### config.mk
export PLATFORM = ihp-sg13g2
export DESIGN_NAME = ram_simple_sp
export DESIGN_NICKNAME = d
export VERILOG_FILES = /design/src/rtl/ram_simple_sp.sv
export SDC_FILE = /design/constraint.sdc
export NUM_CORES = 2
export LEC_CHECK = 0
export BUFFER_PORTS_ARGS = -buffer_cell sg13g2_buf_2
export CELL_PAD_IN_SITES_DETAIL_PLACEMENT = 1
export CELL_PAD_IN_SITES_GLOBAL_PLACEMENT = 1
export CORE_MARGIN = 20
export CORE_UTILIZATION = 37
export CTS_BUF_LIST = sg13g2_buf_16
export CTS_CLUSTER_SIZE = 7
export DETAILED_ROUTE_END_ITERATION = 12
export HOLD_SLACK_MARGIN = 0.06
export PLACE_DENSITY_LB_ADDON = 0.15
export SYNTH_ARGS = -nofsm -noshare
export SYNTH_HDL_FRONTEND = slang
export SYNTH_SLANG_ARGS = --single-unit
### constraint.sdc
create_clock -name clk -period 3.3 [get_ports clk]
set_clock_uncertainty 0.15 [all_clocks]
set_input_delay 0.66 -clock clk [delete_from_list [all_inputs] [get_ports clk]]
set_output_delay 0.66 -clock clk [all_outputs]
set_load 0.01 [all_outputs]
### src/rtl/ram_simple_sp.sv
// ram_simple_sp
// Single-port synchronous RAM with registered read data and a hardware
// clear sequencer that zeroes every word after each reset.
//
// Parameters
//   DATA_WIDTH : word width in bits
//   ADDR_WIDTH : address width in bits, depth = 2**ADDR_WIDTH words
//
// Ports
//   clk       : rising-edge clock
//   rst_n     : asynchronous active-low reset
//   we        : write enable (ignored while init_busy)
//   addr      : shared read/write word address (ignored while init_busy)
//   data_in   : write data
//   data_out  : registered read data, write-first on a write cycle
//   init_busy : high while the clear sequencer is zeroing the array
//
// Build option
//   RAM_OUTREG_EN : adds a second output register, read latency becomes 2.

module ram_simple_sp #(
    parameter int DATA_WIDTH = 8,
    parameter int ADDR_WIDTH = 8
) (
    input  logic                  clk,
    input  logic                  rst_n,
    input  logic                  we,
    input  logic [ADDR_WIDTH-1:0] addr,
    input  logic [DATA_WIDTH-1:0] data_in,
    output logic [DATA_WIDTH-1:0] data_out,
    output logic                  init_busy
);

    localparam int DEPTH = 1 << ADDR_WIDTH;

    typedef enum logic {
        ST_CLEAR = 1'b0,
        ST_RUN   = 1'b1
    } state_t;

    state_t                r_state;
    logic [ADDR_WIDTH-1:0] r_ptr;
    logic                  r_init_busy;
    logic [DATA_WIDTH-1:0] r_rd_data;

    logic [DATA_WIDTH-1:0] r_mem [DEPTH];

    logic                  w_mem_we;
    logic [ADDR_WIDTH-1:0] w_mem_addr;
    logic [DATA_WIDTH-1:0] w_mem_wdata;

    // Clear sequencer: one zero write per clock, busy drops on the edge
    // that writes the last address.
    always_ff @(posedge clk or negedge rst_n) begin
        if (!rst_n) begin
            r_state     <= ST_CLEAR;
            r_ptr       <= '0;
            r_init_busy <= 1'b1;
        end else begin
            case (r_state)
                ST_CLEAR: begin
                    r_ptr <= r_ptr + 1'b1;
                    if (r_ptr == {ADDR_WIDTH{1'b1}}) begin
                        r_state     <= ST_RUN;
                        r_init_busy <= 1'b0;
                    end
                end
                ST_RUN: begin
                    r_init_busy <= 1'b0;
                end
                default: begin
                    r_state     <= ST_CLEAR;
                    r_ptr       <= '0;
                    r_init_busy <= 1'b1;
                end
            endcase
        end
    end

    // Single write port shared between the sequencer and the user.
    always_comb begin
        w_mem_we    = we;
        w_mem_addr  = addr;
        w_mem_wdata = data_in;
        if (r_init_busy) begin
            w_mem_we    = 1'b1;
            w_mem_addr  = r_ptr;
            w_mem_wdata = '0;
        end
    end

    // Array itself is never reset so it maps onto block RAM.
    always_ff @(posedge clk) begin
        if (w_mem_we) begin
            r_mem[w_mem_addr] <= w_mem_wdata;
        end
    end

    // Read register: write-first on a write cycle, held at zero while busy.
    always_ff @(posedge clk or negedge rst_n) begin
        if (!rst_n) begin
            r_rd_data <= '0;
        end else if (r_init_busy) begin
            r_rd_data <= '0;
        end else if (we) begin
            r_rd_data <= data_in;
        end else begin
            r_rd_data <= r_mem[addr];
        end
    end

`ifdef RAM_OUTREG_EN
    logic [DATA_WIDTH-1:0] r_out_pipe;

    always_ff @(posedge clk or negedge rst_n) begin
        if (!rst_n) begin
            r_out_pipe <= '0;
        end else if (r_init_busy) begin
            r_out_pipe <= '0;
        end else begin
            r_out_pipe <= r_rd_data;
        end
    end

    assign data_out = r_out_pipe;
`else
    assign data_out = r_rd_data;
`endif

    assign init_busy = r_init_busy;

endmodule

==> results list <==
* Slew at the pin closest to its max-slew limit: 0.851 ns
- For this run, the number of Yosys warnings is 1.
- The worst path in the final design needs a cycle of 2.70 ns, including I/O delays and setup.
* Post-route DRC violation count: 0
* Post-Place Cell Area: 197,000 um2
- Share of cells above drive strength 1: 11.7%
* XOR/XNOR share of the synthesized area: less than 1%
* Net total in the final layout: around 10k
- The H-tree was split into 6 levels.
- Required time at the worst-slack endpoint: 3.50 ns
- Using the TritonRoute via totals, the vias-per-cell ratio works out to 6.27.
- Max incr delay on CP: 0.41 ns
- Measured along the x axis, the die boundary spans 745 um.
* Total of fill cells in the finished design: 30.5k
* Static leakage: 18,000 nW
- Routing usage on Metal4: 0.372%
* Slowest stage cell on the critical path: a22oi_1
- Critical path buffers and inverters: 5
* DR iter-0 viols: roughly 3.1k
* Number of setup buffers added after CTS: 0
- Clock transition at the registers of the reported paths: ~0.020 ns
- After clock tree synthesis, the repair step resized 0 gates.
- Simple logic cell fraction of the synthesized area: 6.51%
- Global routing Metal3 resource utilization: 18.8%
* Main combinational cell family by area after synthesis: multiplexers
- Setup slack on the critical path of the routed design comes to 0.604 ns.
- Final hold violation count: 0
- Mapped Cells: 7,357
- Antenna violations before repair: 6
- Count of vias placed by the detailed router: 64.2k
- Most numerous cell in the Yosys netlist: dfrbpq_1
- In this run, placement finished with an instance count of ~9.8k.
- Worst-case setup slack after placement: 0.110 ns
- Clock buffer depth: 4
- Clock tree from TritonCTS: built
- Across all register-to-register paths, the minimum setup slack is 0.63 ns.
- Of all cell types, the one taking the most synthesized area is dfrbpq_1.
- Total clock buffers created by CTS: 377
* Clk root buf: buf_16
* Compound-gate portion of the synthesized area: between 4 and 5%
- The total overflow left after global routing is 0.
- After detailed routing, the average wire length per cell comes to between 40 and 50 um.
- Final setup fails: 0
- Distinct cells, synth: 40
- Maximum net fanout on the critical path: 8
* Non-Filler Instances: 10.2k
- The tightest min-delay check is of the reg2reg type.
- Floorplan row count: 185
- Data on the critical path arrives at its endpoint at 2.90 ns.
* Accumulated negative setup slack: 0 ns
* Failing checks: fanout limit
* Initial core utilization: 37.3%
- Full die area: 555,000 um2
* Total non-filler cell area in the finished layout: 215,000 um2
- Traced cell by cell, the critical path runs through buf_2 > inv_2 > nor2_2 > a22oi_1 > buf_2 > or2_1 > buf_1 > nor2_2 > buf_2 > mux2_1.
- In the synthesized netlist the dominant register cell turns out to be dfrbpq_1.
* Routed wire length: 483 mm
- In the final layout, flip-flops and latches occupy about 100,000 um2.
- Area of the placeable core: 493,000 um2
- Highest attainable clock frequency: ~370 MHz
* Mux contribution to synthesized area: 24.9%
- Capturing element type of the critical path: flop
* Routability-driven placement congestion ratio: slightly below 0.5
* Count of maximum capacitance violations: 0
- Power spread over the standard cell area amounts to 289 nW/um2.
- TritonRoute pass-1 iters: 5
- After clock tree synthesis, the flow added hold-fix buffers numbering 0.
* Number of port buffers: 27
- Measured in cells, the most critical reg-to-reg path has a length of 8.
- The worst-case IR drop observed on VDD is 7.58 mV.
- Chip height: 745 um
* Average footprint of a synthesized cell: 25.0 um2
* Type of the setup path with the least slack: in2reg
- Worst min-delay path startpoint: r_mem[250][7]
- The critical path ends at r_mem[118][5].
* DP Wirelength: 372 mm
- During tapcell insertion the tool placed 0 well taps.
- In this run the tightest slew margin relative to its limit is 66.1%.
- Post-route ant nets: 0
- Fraction of post-synthesis cell area in the top cell type by area: 55.0%
- Among the stages of the critical path, the cell type that occurs most often is buf_2.
- R2R Path End: r_mem[120][7]
* Global routing usage on Metal2: 24.6%
- Largest net degree at the start of global routing: 17
- Global routing used 10.9% of the available tracks across all layers.
* Most Used Layer, Global Route: Metal2
- Number of global-route vias before repair: approximately 70k
* Insertion delay to the later sink of the worst-skew pair: 0.48 ns
- Worst Setup Start Kind: input pin
- Area added between synthesis and finish: 16.8%
- For this run, the register share of the synthesized area comes to 55.0%.
* Area contributors post-synth: dfrbpq_1, mux2_1, mux4_1
* Setup repair after global routing missed its margin: false
- The cell area that synthesis handed to floorplanning was 184,000 um2.
- Launching instance or port of the critical path: addr[4]
- Total of flip-flops plus latches after synthesis: ~2.1k
- The clock net in this run drives a total of 2,066 sinks.
- The number of pins with negative max-slew slack in the final report came to 0.
* Critical path depth: 10
* IO Pins: 28
* Pins over their fanout limit: 3
- In this run the critical register-to-register path is launched from init_busy.
- The design draws between 60 and 70 mW.
* Commonest cells in the synthesized netlist: dfrbpq_1, mux2_1, nand2_1
* Cell class contributing the biggest share of worst-path delay: buffers and inverters
* Global-route wire length before repair: 663 mm
* Crit share post-route: 81.7%
* Run status: finished with violations
- The multi-input combinational cells in the finished layout cover a total of 66,900 um2.
[sequential cells by signal (all words and copies together) (netlist names)]
| register | cells |
|---|---|
| r_ptr | 8 |
| r_mem | 2048 |
| init_busy | 1 |
| r_state | 1 |
| data_out | 8 |
[worst min path at each step]
| stage | end | slack (ns) | cells after the start |
|---|---|---|---|
| finish | r_mem[250][7] | 0.13 | 2 |
| CTS | data_out[0] | 0.12 | 1 |
| global placement | r_mem[241][4] | 0.12 | 2 |
| floorplan | r_mem[135][2] | 0.11 | 2 |
| detailed placement | r_mem[241][4] | 0.13 | 2 |
| global route | data_out[0] | 0.14 | 3 |
[cells in the final DEF, fill, tap and decap left out, types with 7 or more instances in the layout]
master	count
mux2_1	1412
nand2b_1	84
o21ai_1	796
buf_16	407
and2_1	30
a21oi_1	43
dfrbpq_1	2066
a221oi_1	44
a22oi_1	60
buf_8	119
nor3_1	15
or2_1	12
nor4_1	16
mux4_1	530
nor2b_1	28
buf_1	704
tiehi	2048
antennanp	11
buf_2	330
nor2_2	145
nand3_1	53
xnor2_1	7
inv_1	18
nand2_1	915
nand2_2	22
nand4_1	24
buf_4	150
nor2_1	98
a21o_1	10
[cell families (layout without fill, tap and decap cells)]
| group | count (synthesis) | count (layout) |
|---|---|---|
| muxes | 1942 | 1942 |
| other | 1 | 2059 |
| and+or+nand+nor | 1468 | 1468 |
| DFF | 2066 | 2066 |
| xor gates and xnor gates | 8 | 8 |
| AOI/OAI and AO/OA | 954 | 954 |
| buffers and inverters | 918 | 1737 |
[layer usage]
metal	share of wire [%]	wire (um)
Metal2	50	241000
Metal3	47	228000
Metal4	2.5	11800
Metal5	0.51	2450
[area by class of cell]
| cell class | count | share of cell area [%] |
|---|---|---|
| Sequential cell | 2066 | 47.1 |
| Timing Repair Buffer | 1308 | 6.20 |
| Clock buffer | 402 | 8.49 |
| Multi-Input combinational cell | 4372 | 31.2 |
| Tie cell | 2048 | 6.92 |
| Antenna cell | 11 | 0.0279 |
| Inverter | 26 | 0.0786 |
| Clock inverter | 1 | 0.00253 |
[tightest hold or removal path: stages, from the launching register on]
cell and delay [ns]:
dfrbpq_1 0.17, nand2_1 0.04, o21ai_1 0.04
[where the power goes]
group / internal (mW) / switching, mW / total [mW]
logic: 0.864 / 0.954 / 1.82
registers: 33.9 / 0.00153 / 33.9
clock network: 17.7 / 8.62 / 26.3
[through the flow]
stage,hold WS (ns),utilization (%)
CTS,0.116,43.6
finish,0.130,43.6
global placement,0.120,39.9
detailed placement,0.125,39.9
floorplan,0.110,-
global route,0.143,43.6
(Power assumes the default switching activity.)
